===== src/rtl/mlp_accel_pkg.sv =====
// Shared definitions for the MLP dot-product accelerator.
// Mode bit positions, accumulator FSM states and width helpers.
package mlp_accel_pkg;

    localparam int MODE_RELU = 0;
    localparam int MODE_SAT  = 1;

    typedef enum logic {
        FIRST = 1'b0,
        MID   = 1'b1
    } acc_state_e;

    // Width of the lane-product reduction including growth bits.
    function automatic int tree_w(input int dw, input int lanes);
        return 2 * dw + $clog2(lanes);
    endfunction

endpackage


===== src/rtl/mlp_adder_tree.sv =====
// Signed reduction of LANES packed products into one sum.
// Each term is sign-extended to the full output width first.
module mlp_adder_tree #(
    parameter int LANES = 4,
    parameter int IW    = 16,
    parameter int OW    = IW + $clog2(LANES)
) (
    input  logic [LANES*IW-1:0] p_i,
    output logic [OW-1:0]       sum_o
);

    logic signed [OW-1:0] acc;
    logic signed [IW-1:0] term;

    // Sum all sign-extended lane products.
    always_comb begin
        acc  = '0;
        term = '0;
        for (int i = 0; i < LANES; i++) begin
            term = p_i[i*IW +: IW];
            acc  = acc + OW'(term);
        end
    end

    assign sum_o = acc;

endmodule


===== src/rtl/mlp_dot_accel.sv =====
// Multi-lane signed dot-product/accumulate engine.
// S1 multiply, S2 reduce, S3 accumulate with ReLU/saturation.
module mlp_dot_accel
    import mlp_accel_pkg::*;
#(
    parameter int LANES = 4,
    parameter int DW    = 8,
    parameter int ACC_W = 32,
    parameter int OUT_W = 32
) (
    input  logic                clk,
    input  logic                rst_n,
    input  logic                in_valid,
    output logic                in_ready,
    input  logic [LANES*DW-1:0] in_a,
    input  logic [LANES*DW-1:0] in_b,
    input  logic                in_last,
    input  logic [ACC_W-1:0]    bias,
    input  logic [1:0]          mode,
    output logic                out_valid,
    input  logic                out_ready,
    output logic [OUT_W-1:0]    out_data,
    output logic                out_ovf
);

    localparam int PW  = 2 * DW;
    localparam int SW  = tree_w(DW, LANES);
    localparam int MSB = ACC_W - 1;

    localparam logic signed [ACC_W:0] SAT_MAX =
        {{(ACC_W - OUT_W + 2){1'b0}}, {(OUT_W - 1){1'b1}}};
    localparam logic signed [ACC_W:0] SAT_MIN = ~SAT_MAX;

    logic                adv;
    logic [LANES*PW-1:0] prod;
    logic [SW-1:0]       tree_sum;

    logic                s1_valid_q;
    logic                s1_last_q;
    logic [1:0]          s1_mode_q;
    logic [ACC_W-1:0]    s1_bias_q;
    logic [LANES*PW-1:0] s1_prod_q;

    logic                s2_valid_q;
    logic                s2_last_q;
    logic [1:0]          s2_mode_q;
    logic [ACC_W-1:0]    s2_bias_q;
    logic [SW-1:0]       s2_sum_q;

    acc_state_e          state_q, state_d;
    logic [ACC_W-1:0]    acc_q, acc_d;
    logic                ovf_q, ovf_d;
    logic                out_valid_q, out_valid_d;
    logic [OUT_W-1:0]    out_data_q, out_data_d;
    logic                out_ovf_q, out_ovf_d;

    logic signed [SW-1:0]    sum_s;
    logic signed [ACC_W-1:0] base;
    logic signed [ACC_W-1:0] addend;
    logic signed [ACC_W-1:0] acc_nxt;
    logic signed [ACC_W-1:0] res;
    logic signed [ACC_W-1:0] sat_r;
    logic                    ov_now;
    logic                    ovf_nxt;

    assign adv       = !out_valid_q | out_ready;
    assign in_ready  = adv;
    assign out_valid = out_valid_q;
    assign out_data  = out_data_q;
    assign out_ovf   = out_ovf_q;

    for (genvar i = 0; i < LANES; i++) begin : g_mul
        logic signed [DW-1:0] a_s;
        logic signed [DW-1:0] b_s;
        assign a_s = in_a[i*DW +: DW];
        assign b_s = in_b[i*DW +: DW];
        assign prod[i*PW +: PW] = PW'(a_s) * PW'(b_s);
    end

    // S1: register lane products and per-beat side info.
    always_ff @(posedge clk or negedge rst_n) begin
        if (!rst_n) begin
            s1_valid_q <= 1'b0;
            s1_last_q  <= 1'b0;
            s1_mode_q  <= '0;
            s1_bias_q  <= '0;
            s1_prod_q  <= '0;
        end else if (adv) begin
            s1_valid_q <= in_valid;
            if (in_valid) begin
                s1_last_q <= in_last;
                s1_mode_q <= mode;
                s1_bias_q <= bias;
                s1_prod_q <= prod;
            end
        end
    end

    mlp_adder_tree #(
        .LANES (LANES),
        .IW    (PW),
        .OW    (SW)
    ) u_tree (
        .p_i   (s1_prod_q),
        .sum_o (tree_sum)
    );

    // S2: register the reduced beat sum.
    always_ff @(posedge clk or negedge rst_n) begin
        if (!rst_n) begin
            s2_valid_q <= 1'b0;
            s2_last_q  <= 1'b0;
            s2_mode_q  <= '0;
            s2_bias_q  <= '0;
            s2_sum_q   <= '0;
        end else if (adv) begin
            s2_valid_q <= s1_valid_q;
            if (s1_valid_q) begin
                s2_last_q <= s1_last_q;
                s2_mode_q <= s1_mode_q;
                s2_bias_q <= s1_bias_q;
                s2_sum_q  <= tree_sum;
            end
        end
    end

    // S3: accumulate, track wrap, post-process and emit on last beat.
    always_comb begin
        state_d     = state_q;
        acc_d       = acc_q;
        ovf_d       = ovf_q;
        out_valid_d = out_valid_q;
        out_data_d  = out_data_q;
        out_ovf_d   = out_ovf_q;

        sum_s   = s2_sum_q;
        base    = (state_q == FIRST) ? s2_bias_q : acc_q;
        addend  = ACC_W'(sum_s);
        acc_nxt = base + addend;
        ov_now  = (base[MSB] == addend[MSB]) &&
                  (acc_nxt[MSB] != base[MSB]);
        ovf_nxt = ((state_q == MID) & ovf_q) | ov_now;

        res = acc_nxt;
        if (s2_mode_q[MODE_RELU] && res[MSB]) begin
            res = '0;
        end
        sat_r = res;
        if (s2_mode_q[MODE_SAT] && (OUT_W < ACC_W)) begin
            if ($signed({res[MSB], res}) > SAT_MAX) begin
                sat_r = SAT_MAX[ACC_W-1:0];
            end else if ($signed({res[MSB], res}) < SAT_MIN) begin
                sat_r = SAT_MIN[ACC_W-1:0];
            end
        end

        if (adv) begin
            out_valid_d = 1'b0;
            if (s2_valid_q) begin
                acc_d = acc_nxt;
                ovf_d = ovf_nxt;
                if (s2_last_q) begin
                    state_d     = FIRST;
                    out_valid_d = 1'b1;
                    out_data_d  = sat_r[OUT_W-1:0];
                    out_ovf_d   = ovf_nxt;
                end else begin
                    state_d = MID;
                end
            end
        end
    end

    // S3 state, accumulator and output registers.
    always_ff @(posedge clk or negedge rst_n) begin
        if (!rst_n) begin
            state_q     <= FIRST;
            acc_q       <= '0;
            ovf_q       <= 1'b0;
            out_valid_q <= 1'b0;
            out_data_q  <= '0;
            out_ovf_q   <= 1'b0;
        end else begin
            state_q     <= state_d;
            acc_q       <= acc_d;
            ovf_q       <= ovf_d;
            out_valid_q <= out_valid_d;
            out_data_q  <= out_data_d;
            out_ovf_q   <= out_ovf_d;
        end
    end

endmodule


===== config.mk =====
export PLATFORM = ihp-sg13g2
export DESIGN_NAME = mlp_dot_accel
export DESIGN_NICKNAME = d
export VERILOG_FILES = /design/src/rtl/mlp_accel_pkg.sv /design/src/rtl/mlp_adder_tree.sv /design/src/rtl/mlp_dot_accel.sv
export SDC_FILE = /design/constraint.sdc
export NUM_CORES = 1
export LEC_CHECK = 0
export BUFFER_PORTS_ARGS = -buffer_cell sg13g2_buf_4
export CAP_MARGIN = 20
export CELL_PAD_IN_SITES_DETAIL_PLACEMENT = 2
export CELL_PAD_IN_SITES_GLOBAL_PLACEMENT = 2
export CORE_AREA = 20 20 374 377
export DETAILED_ROUTE_END_ITERATION = 10
export DIE_AREA = 0 0 394 397
export PLACE_DENSITY = 0.83
export SETUP_SLACK_MARGIN = 0.1
export SYNTH_ARGS = -nofsm -noshare
export SYNTH_HDL_FRONTEND = slang
export SYNTH_SLANG_ARGS = --single-unit

===== constraint.sdc =====
create_clock -name clk -period 2.8 [get_ports clk]
set_input_delay 0.28 -clock clk [delete_from_list [all_inputs] [get_ports clk]]
set_output_delay 0.28 -clock clk [all_outputs]
set_load 0.05 [all_outputs]

* Word-level counts from Yosys, hierarchy flattened
Index checks and enable logic that the tools add are counted.
Storage, ports and cells: output and inout bits 35, logic and storage cells 41, input bits 103, register bits 220
Cells by class: multiply operators 4, reduce and logical (&&, ||, !) cells 7, eq/ne operators 2, add/subtract/negate cells 4, bitwise operators 3, multiplexer cells 5
Operators with widths (count):
- $mul 8x8->16 | 4
- $mux 32 | 2
- $add 32x18->32 | 1
- $add 17x16->18 | 1
- $add 18x16->18 | 1
- $add 16x16->17 | 1
- $reduce_and 2->1 | 3
- $mux 1 | 3
- $reduce_and 3->1 | 1
- $logic_and 1x1->1 | 2
- $or 1x1->1 | 2
- $and 1x1->1 | 1
- $eq 1x1->1 | 1
- $logic_not 1->1 | 1
- $ne 1x1->1 | 1

* Depth between registers and ports, before layout
Gate-level depths: netlist of the first run.
depth in word-level cells 5, depth in mapped cells 25, gate-level depth less buffers 18

* Modules after synthesis
Synthesis of the first run repeated with hierarchy kept, for this count alone.
Unflattened totals: cell total of the unflattened synthesis 3588, area, all modules 44671.3 µm²
By module, submodules not included:
- mlp_dot_accel | cells an instance 3193, instances 1, seq. area each 10777.5 µm², area each 40551.2 µm²
- mlp_adder_tree | cells an instance 395, instances 1, seq. area each 0.0 µm², area each 4120.0 µm²

* Worst setup path after synthesis of the first run
No wires, ideal clock.
kind in2reg, start point input in_b[10], end point register s1_prod_q[30], data required time 2.678 ns, cell stages on the path 23, arrival 2.772 ns, buffers on the path 5, setup time 0.122 ns, setup slack -0.094 ns, cell sequence buf_4 > a22oi_1 > or2_1 > a221oi_1 > xor2_1 > xor2_1 > xnor2_1 > and3_1 > buf_1 > o21ai_1 > a221oi_1 > buf_2 > a21o_1 > buf_2 > nand2_1 > a221oi_1 > buf_4 > a221oi_1 > nor4_2 > o21ai_1 > a21oi_2 > xnor2_1 > o21ai_1
Between the ends: cells in the longest elaborated chain, start to end 1
Ends and longest elaborated chain:
- start, declared | line mlp_dot_accel.sv:16 | input logic [LANES*DW-1:0] in_b,
- $mul 8x8->16 | line mlp_dot_accel.sv:77 | assign prod[i*PW +: PW] = PW'(a_s) * PW'(b_s);
- end signal, assigned | line mlp_dot_accel.sv:94 | s1_prod_q <= prod;
- end, declared | line mlp_dot_accel.sv:42 | logic [LANES*PW-1:0] s1_prod_q;
Every way passes these cells. A chain may end at the register's enable or synchronous reset.

* Final worst setup path of the first run
start point input in_a[20], end point register s1_prod_q[46]
Between the ends: cells in the longest elaborated chain, start to end 1
Ends and longest elaborated chain:
- start, declared | line mlp_dot_accel.sv:15 | input logic [LANES*DW-1:0] in_a,
- $mul 8x8->16 | line mlp_dot_accel.sv:77
Every way passes these cells.

==> out/qor.csv, run 1 <==
metric,value,unit
Worst Setup End Kind,register,
Die W,394,um
"Slew Viols, Final",0,
Post-CTS Hold Buffers,0,
largest net degree at the start of global routing,9,
fmax,305,MHz
"non-filler cells, final",4405,
Compound-Gate Fraction of Synth Area,18.3,%
Worst Tran Pin Value,481,ps
Tcrit/Tclk final,117,%
Placeable Area,124000,um^2
Metal2 WL,86.5,mm
H-tree depth,2,
vias,29000,
Crit path buffers/inverters,7,
xor/xnor share of the synthesized area,18.7,%
Clock Tree Buf Depth,3,
"IR drop worst, VDD",23500,uV
CP max FO,4,
Area growth syn-to-layout,21.0,%
Critical-path top delay cell,xor2_1,
antenna violations before repair,0,
Fillers,8623,
share of layout cells above drive strength 1,10.9,%
syn nets,3677,
die outline height,397,um
syn avg cell area,12.5,um^2
CP top delay family,XOR/XNOR gates,
iteration count of the initial detailed-routing pass,5,
"Critical Path, Cell by Cell","buf_4, buf_8, buf_2, nand2_2, xnor2_1, xnor2_1, xor2_1, xnor2_1, buf_1, nand2_1, o21ai_1, xor2_1, xnor2_1, buf_2, nand2_1, o21ai_1, buf_2, a21oi_2, o21ai_1, a221oi_1, o21ai_1, buf_1, xnor2_1, o21ai_1",
Global Route Usage Sum,9.96,%
CTS tree,done,
RePlAce Congestion,0.467,
top-area cell type share of the netlist area,24.1,%
dpl hpwl,92.5,mm
Placed Area,49400,um^2
"Seq/Total Area, Yosys",24.1,%
"count leader, synth",nand2_1,
Metal4 wire len,9.31,mm
Maximum Capacitance Violations,0,
Syn Inst Count,3574,
initial drt markers,1869,
total grt overflow,0,
synth unique cells,35,
worst min-delay path class,primary input to register,
initial core utilization,35.9,%
Syn Std Cell Area,44600,um^2
TAP cells,0,
post-synthesis sequential element count,220,
I/O Buffers,136,
setup ws final,-484,ps
mux cell area share after synthesis,5.00,%
Simple-Gate Fraction of Synth Area,24.7,%
first-pass GRT wire length,194,mm
via-per-instance ratio,6.59,
Routed WL per cell,33.7,um
CP Launch Type,primary input,
failing checks,setup timing,
run status,"complete, but fails checks",
final wirelength,149,mm
clock-pin slew on the worst setup and hold paths,30,ps
Leak,4630,nW
Final Instance Area,54000,um^2
Sum Neg Setup Slack,-13310,ps
Row Count,93,
Cell Pwr Density,488,nW/um^2
max-fanout violation count,0,
Die ar.,156000,um^2
Inst Count DP,4121,
Clock Skews,18.7,ps
clk sinks,220,
Num CTS Buffers,33,
"top cells by area, synth","dfrbpq_1, xnor2_1, o21ai_1",
dominant cell type by area after synthesis,dfrbpq_1,
worst skew pair latency,270,ps
Commonest cells post-synth,"nand2_1, xnor2_1, o21ai_1",
DRC,0,
RSZ-0062 raised after global routing,true,
top sig layer,Metal5,
Max-slew headroom,80.8,%
WL Metal3,52.8,mm
Diodes inserted,0,
io pins,138,
fin util,43.4,%
delay of the slowest cell on the worst path,240,ps
warning count from the yosys run,1,
Post-synth top flop,dfrbpq_1,
Period minus WS final,3280,ps
Critical Path RT,2920,ps
largest family of logic cells by synthesized area,simple AND/OR/NAND/NOR gates,
Clock Root Buffer,buf_16,
final hold violations,0,
final setup vio count,64,
WS Path Type,primary input to register,
vias in the first global route,27700,
crit path DAT,3400,ps
ANT nets after route,0,
Total Nets Final,4509,
==> cell usage in the layout, fill, tap and decap left out, drive strengths merged <==
| master | n |
|---|---|
| o21ai | 445 |
| nand3 | 65 |
| and4 | 8 |
| xnor2 | 447 |
| a22oi | 79 |
| inv | 108 |
| buf | 1209 |
| nand2 | 538 |
| a21o | 61 |
| nand4 | 24 |
| nor3 | 57 |
| a221oi | 46 |
| mux2 | 123 |
| and2 | 98 |
| dfrbpq | 220 |
| a21oi | 200 |
| or4 | 1 |
| nand3b | 18 |
| xor2 | 128 |
| nand2b | 86 |
| nor2 | 259 |
| nor4 | 19 |
| or2 | 75 |
| or3 | 13 |
| and3 | 13 |
| nor2b | 65 |
==> state kept, by name, indices dropped and copies added, names as in the netlist <==
signal and count:
out_data 32, ovf_q 1, s2_valid_q 1, s2_sum_q 18, out_valid 1, s1_prod_q 64
state_q 1, s1_valid_q 1, s1_mode_q 1, s2_last_q 1, s1_last_q 1, out_ovf 1
s1_bias_q 32, s2_mode_q 1, s2_bias_q 32, acc_q 32
==> per-stage QoR <==
stage / worst slack [ps] / hold slack, ps / total power, mW
3_3_place_gp: -233 / 270 / 20.2
3_5_place_dp: -360 / 276 / 20.9
5_1_grt: -610 / 178 / 28.0
2_1_floorplan: -48.0 / 260 / 17.2
6_report: -484 / 210 / 26.3
4_1_cts: -162 / 186 / 24.3
==> timing repair <==
| item | in CTS | in global routing |
|---|---|---|
| endpoints found under the setup margin | 53 | 78 |
| setup buffers | 86 | 164 |
| endpoints found under the hold margin | 0 | 0 |
| pin swaps | 85 | 187 |
| resized for setup | 43 | 184 |
==> where the power goes <==
group	switching [mW]	internal (mW)	total [mW]
Sequential	0.937	6.22	7.16
Clock	1.02	1.72	2.75
Combinational	9.46	6.97	16.4
==> final timing paths <==
check / from / endpoint / slack, ps / cells after the start
worst max register to register: state_q$_DFFE_PN0P_ / ovf_q$_DFFE_PN0P_ / -270 / 24
min in group asynchronous: rst_n / s1_bias_q[15]$_DFFE_PN0P_ / 390 / 2
worst min register to register: acc_q[7]$_DFFE_PN0P_ / acc_q[7]$_DFFE_PN0P_ / 290 / 2
max in group asynchronous: rst_n / s1_prod_q[21]$_DFFE_PN0P_ / 1530 / 5
worst max-delay path: in_a[20] / s1_prod_q[46]$_DFFE_PN0P_ / -480 / 24
worst min-delay path: bias[28] / s1_bias_q[28]$_DFFE_PN0P_ / 210 / 2
==> worst register-to-register path, stage by stage (launching register included) <==
cell	delay, ps
dfrbpq_2	210
mux2_2	180
buf_8	80
and3_1	130
a221oi_1	70
nor3_1	130
o21ai_1	80
buf_2	100
o21ai_1	130
buf_2	120
buf_8	70
a21oi_2	60
o21ai_1	120
buf_2	120
a21o_1	150
nand2_2	60
a22oi_1	130
nand4_1	180
buf_1	120
buf_1	80
buf_2	80
o21ai_1	180
o21ai_1	150
buf_1	110
o21ai_1	90
==> layer usage <==
metal	track usage [%]	vias up
Metal1	-	13600
Metal2	27.4	14300
Metal3	13.6	1100
Metal4	0.185	4
Metal5	0	-
==> cell families (layout without fill, tap and decap cells) <==
kind of cell	Yosys count	in the layout
XOR/XNOR	575	575
buffers and inverters	486	1317
AO/OA/AOI/OAI	831	831
flip-flops	220	220
multiplexers	123	123
AND/OR/NAND/NOR	1339	1339
==> final cells by class <==
cell class / count / area [um^2] / share of cell area, %
Multi-Input combinational cell: 2868 / 30300 / 56.1
Inverter: 107 / 586 / 1.09
Clock inverter: 1 / 10.9 / 0.0202
Timing Repair Buffer: 1176 / 10800 / 20.1
Clock buffer: 33 / 1500 / 2.77
Sequential cell: 220 / 10800 / 20.0
(Power assumes the default switching activity.)
==> run 2: changes to the inputs <==
CORE_AREA = 20 20 356 359   (was 20 20 374 377)
DIE_AREA = 0 0 376 379   (was 0 0 394 397)
PLACE_DENSITY = 0.88   (was 0.83)
clock period = 3.19 ns   (was 2.8 ns; I/O delays follow)
==> run 2 against run 1 <==
The run still ends with setup timing unresolved. Worst setup slack better by 98 ps. Cell count down 11%. Global-route usage down 0.17 points. Hold slack better by 47 ps. Core utilization up 0.80 points. First-iteration DRC count down 21%. Routed wire length down 15%. Total power down 15%.
==> out/qor.csv, run 2 (same netlist as run 1, synthesis figures left out) <==
metric,value,unit,change
run status,"complete, but fails checks",,
failing checks,setup timing,,
I/O Buffers,136,,unchanged
WL Metal3,47.2,mm,-11%
final hold violations,0,,unchanged
Num CTS Buffers,33,,unchanged
most used cell along the critical path,buf_1,,
vias in the first global route,25600,,-7.4%
largest net degree at the start of global routing,9,,unchanged
Clock Tree Buf Depth,3,,unchanged
WS Path Type,register to register,,
Area growth syn-to-layout,10.6,%,
Largest register FFs,64,,unchanged
clk sinks,220,,unchanged
Largest Register,s1_prod_q,,
clock-pin slew on the worst setup and hold paths,30,ps,about the same
initial core utilization,40.0,%,+4.1 points
"most common cell after layout, fill and taps aside",nand2_1,,
final wirelength,127,mm,-15%
dpl hpwl,84.3,mm,-8.8%
share of layout cells above drive strength 1,8.18,%,-2.7 points
vias,26100,,-9.9%
most frequent cells in the layout,"nand2_1, buf_1, xnor2_1",,
Metal4 wire len,6.24,mm,-33%
"Slew Viols, Final",0,,unchanged
Period minus WS final,3580,ps,
Routed WL per cell,32.4,um,-3.8%
Max-slew headroom,81.6,%,+0.75 points
Clock Skews,10.6,ps,-8.10 ps
Row Count,88,,-5.4%
H-tree depth,2,,unchanged
Total Nets Final,4014,,-11%
Cell Pwr Density,456,nW/um^2,-6.5%
crit path DAT,3700,ps,+300 ps
Worst Setup End Kind,register,,
Maximum Capacitance Violations,0,,unchanged
Diodes inserted,0,,unchanged
Clock Root Buffer,buf_16,,
final setup vio count,10,,-84%
Leak,4080,nW,-12%
total grt overflow,0,,unchanged
Inst Count DP,3703,,-10%
Critical-path top delay cell,dfrbpq_2,,
Global Route Usage Sum,9.79,%,-0.17 points
"IR drop worst, VDD",16700,uV,-29%
Sum Neg Setup Slack,-1520,ps,+11790 ps
Die ar.,143000,um^2,-8.9%
delay of the slowest cell on the worst path,200,ps,-40 ps
Fillers,7665,,-11%
CP Launch Type,register,,
max-fanout violation count,0,,unchanged
initial drt markers,1483,,-21%
setup ws final,-386,ps,+97.7 ps
Worst Tran Pin Value,462,ps,-18.9 ps
Critical Path RT,3320,ps,+400 ps
RSZ-0062 raised after global routing,true,,
Post-CTS Hold Buffers,0,,unchanged
Die W,376,um,-4.6%
worst min-delay path class,primary input to register,,
DRC,0,,unchanged
hold_ws,257,ps,+47.1 ps
CP max FO,4,,unchanged
first-pass GRT wire length,175,mm,-9.9%
Placeable Area,112000,um^2,-10%
dpl ws,-169,ps,+191 ps
Metal2 WL,73.4,mm,-15%
io pins,138,,unchanged
fmax,280,MHz,
worst skew pair latency,260,ps,about the same
antenna violations before repair,0,,unchanged
TAP cells,0,,unchanged
ANT nets after route,0,,unchanged
die outline height,379,um,-4.5%
"non-filler cells, final",3910,,-11%
iteration count of the initial detailed-routing pass,5,,unchanged
via-per-instance ratio,6.69,,+1.5%
Tcrit/Tclk final,112,%,
CTS tree,done,,
RePlAce Congestion,0.491,,+5.0%
==> run 2: cell count changes in the layout (fill, tap and decap cells not counted), moves of 13 or more <==
cell	change
a21oi_1	+16
a21oi_2	-16
buf_1	-399
buf_2	-74
buf_4	+15
buf_8	-31
nand2_1	+29
nand2_2	-29
nor2_1	+13
nor2_2	-13
==> run 2: layout make-up <==
type                    count  area [um^2]  share of cell area (%)
inverters                 107          582                    1.18
multi-input cells        2868        30000                    60.8
clock buffers              33         1500                    3.03
flip-flops and latches    220        10800                    21.8
repair buffers            681         6480                    13.1
clock inverters             1         10.9                  0.0221
==> run 2: through the flow <==
| stage | utilization (%) | instance area, um^2 | power (mW) |
|---|---|---|---|
| 3_3_place_gp | 41.1 | 45900 | 17.1 |
| 6_report | 44.2 | 49400 | 22.5 |
| 4_1_cts | 42.8 | 47700 | 20.4 |
| 5_1_grt | 44.2 | 49400 | 23.8 |
| 2_1_floorplan | - | 44600 | 15.1 |
| 3_5_place_dp | 41.1 | 45900 | 17.7 |
==> run 2: worst paths after layout <==
path | end | slack, ps | cells past startpoint | start
max in group asynchronous | s1_prod_q[7]$_DFFE_PN0P_ | 1810 | 5 | rst_n
worst max register to register | s2_sum_q[1]$_DFFE_PN0P_ | -390 | 40 | s1_prod_q[17]$_DFFE_PN0P_
min in group asynchronous | s1_bias_q[14]$_DFFE_PN0P_ | 440 | 2 | rst_n
worst min-delay path | s1_bias_q[6]$_DFFE_PN0P_ | 260 | 2 | bias[6]
worst min register to register | acc_q[14]$_DFFE_PN0P_ | 280 | 2 | acc_q[14]$_DFFE_PN0P_
worst max-delay path | s2_sum_q[1]$_DFFE_PN0P_ | -390 | 40 | s1_prod_q[17]$_DFFE_PN0P_
==> run 2: routing by layer <==
layer | GRT usage [%] | up-vias | part of all wire [%]
Metal1 | - | 12600 | -
Metal4 | 0.183 | 6 | 4.9
Metal2 | 26.7 | 12700 | 58
Metal3 | 13.6 | 811 | 37
Metal5 | 0 | - | 0.032
==> run 2: where the power goes <==
| group | total (mW) | internal (mW) | switching (mW) |
|---|---|---|---|
| Clock | 2.41 | 1.51 | 0.899 |
| Combinational | 13.8 | 5.68 | 8.14 |
| Sequential | 6.28 | 5.46 | 0.815 |
==> run 2: what timing repair did <==
action,CTS,global route
endpoints found under the setup margin,38,59
pin swaps,9,113
setup buffers,45,128
gates resized for setup,3,123
==> run 2: worst max-delay path, delay by kind of cell (launching register included) <==
| family | cells | cell delay (ps) |
|---|---|---|
| AO/OA/AOI/OAI | 1 | 100 |
| XOR/XNOR | 4 | 540 |
| buffers and inverters | 35 | 2560 |
| flip-flops | 1 | 200 |
==> run 3: changes to the inputs <==
CAP_MARGIN = default   (was 20)
CORE_AREA = 20 20 374 377   (was 20 20 356 359)
DIE_AREA = 0 0 394 397   (was 0 0 376 379)
PLACE_DENSITY = 0.83   (was 0.88)
clock period = 3.07 ns   (was 3.19 ns; I/O delays follow)
==> run 3 against run 2 <==
The run still ends with setup timing unresolved. Sequential cell count unchanged. Clock skew shrank 1.1 ps. Via count decreased by 5.7%. Largest power group unchanged. Sequential share of layout area is 0.20 points lower. Core utilization down 4.2 points. Critical endpoint is now s1_prod_q[21]$_DFFE_PN0P_. Global-route usage shrank 1.4 points. Register-to-register slack improved by 400 ps. Non-clock buffer count rose by 68.
==> out/qor.csv, run 3 (same netlist as run 1, synthesis figures left out) <==
metric,value,unit,change
initial core utilization,35.9,%,-4.1 points
Post-CTS Hold Buffers,0,,unchanged
Placeable Area,124000,um^2,+11%
Critical Path RT,3190,ps,-130 ps
Routed WL per cell,28.0,um,-14%
Largest register FFs,64,,unchanged
Diodes inserted,0,,unchanged
Clock Tree Buf Depth,3,,unchanged
Tcrit/Tclk final,111,%,
Clock Skews,9.50,ps,-1.08 ps
"IR drop worst, VDD",14400,uV,-14%
total grt overflow,0,,unchanged
TAP cells,0,,unchanged
first-pass GRT wire length,167,mm,-4.4%
run status,"complete, but fails checks",,
Maximum Capacitance Violations,0,,unchanged
H-tree depth,2,,unchanged
final wirelength,112,mm,-12%
DRC,0,,unchanged
iteration count of the initial detailed-routing pass,5,,unchanged
largest net degree at the start of global routing,9,,unchanged
fmax,293,MHz,
die outline height,397,um,+4.7%
most frequent cells in the layout,"buf_1, nand2_1, xnor2_1",,
Critical-path top delay cell,xnor2_1,,
via-per-instance ratio,6.20,,-7.3%
Reg2Reg Setup Slack,10,ps,+400 ps
worst skew pair latency,260,ps,about the same
vias in the first global route,25500,,-0.41%
RePlAce Congestion,0.471,,-4.1%
ANT nets after route,0,,unchanged
"most common cell after layout, fill and taps aside",buf_1,,
Cell Pwr Density,440,nW/um^2,-3.6%
final hold violations,0,,unchanged
crit path DAT,3530,ps,-170 ps
Period minus WS final,3410,ps,
Leak,4810,nW,+18%
CP max FO,7,,+3
clk sinks,220,,unchanged
failing checks,setup timing,,
Die ar.,156000,um^2,+9.8%
WS Path Type,primary input to register,,
Max-slew headroom,81.4,%,-0.12 points
I/O Buffers,136,,unchanged
max-fanout violation count,0,,unchanged
vias,24700,,-5.7%
io pins,138,,unchanged
Num CTS Buffers,33,,unchanged
Row Count,93,,+5.7%
dpl hpwl,86.6,mm,+2.7%
CP Launch Type,primary input,,
Fillers,8820,,+15%
final setup vio count,4,,-6
RSZ-0062 raised after global routing,true,,
delay of the slowest cell on the worst path,190,ps,about the same
Global Route Usage Sum,8.40,%,-1.4 points
CTS tree,done,,
Area growth syn-to-layout,11.6,%,
Pwr Total,21.9,mW,-2.7%
Worst Setup End Kind,register,,
fin util,40.1,%,-4.2 points
Die W,394,um,+4.8%
Total Nets Final,4082,,+1.7%
share of layout cells above drive strength 1,8.22,%,+0.036 points
Clock Root Buffer,buf_16,,
most used cell along the critical path,buf_1,,
Worst Tran Pin Value,465,ps,+3.03 ps
clock-pin slew on the worst setup and hold paths,30,ps,about the same
initial drt markers,1255,,-15%
Largest Register,s1_prod_q,,
worst min-delay path class,primary input to register,,
antenna violations before repair,0,,unchanged
setup ws final,-345,ps,+41.6 ps
"Slew Viols, Final",0,,unchanged
run 3: cell type report:
type	instances	area (um^2)	area share, %
sequential	220	10800	21.6
timing repair buffer	749	6900	13.9
inverter	107	586	1.18
multi-input combinational	2868	30000	60.3
clock buffer	33	1500	3.00
clock inverter	1	10.9	0.0218
run 3: worst max-delay path: cells and delay by family:
family	cells	cell delay, ps
buffers and inverters	29	2270
xor gates and xnor gates	4	610
AOI/OAI and AO/OA	3	250
and+or+nand+nor	1	70
run 3: report_power, final:
group	total, mW	switching (mW)	internal, mW
clock	2.42	0.850	1.57
combinational	13.0	7.47	5.57
sequential	6.45	0.768	5.68
total	21.9	9.08	12.8
run 3: stage by stage:
step | setup WS, ps | cells | hold WS, ps | area (um^2) | TNS, ps
finish | -345 | 3978 | 248 | 49800 | -497
detailed placement | -234 | 3789 | 276 | 46700 | -1160
global route | -514 | 3978 | 194 | 49800 | -6850
global placement | -51.0 | 3789 | 270 | 46700 | -120
floorplan | 149 | 3574 | 260 | 44600 | 0
CTS | 86.5 | 3851 | 192 | 48500 | 0
run 3: metal layers:
metal	up-vias	GRT usage [%]	wire, um
Metal1	12800	-	-
Metal2	11600	22.1	65300
Metal3	320	12.4	44100
Metal4	0	0.00265	2220
Metal5	-	0	0
run 3: worst paths after layout:
check,start,cells past startpoint,end
setup / recovery,in_a[11],37,s1_prod_q[21]$_DFFE_PN0P_
hold / removal,bias[0],2,s1_bias_q[0]$_DFFE_PN0P_
setup reg to reg,state_q$_DFFE_PN0P_,19,out_data[2]$_DFFE_PN0P_
hold reg to reg,acc_q[24]$_DFFE_PN0P_,2,acc_q[24]$_DFFE_PN0P_
max in group asynchronous,rst_n,5,s1_prod_q[34]$_DFFE_PN0P_
min in group asynchronous,rst_n,1,s1_bias_q[12]$_DFFE_PN0P_
run 3: timing repair:
item	4_1_cts	5_1_grt
gates cloned	0	0
resized for setup	9	81
setup buffers	28	127
setup endpoints to repair	40	58
pin swaps	32	125
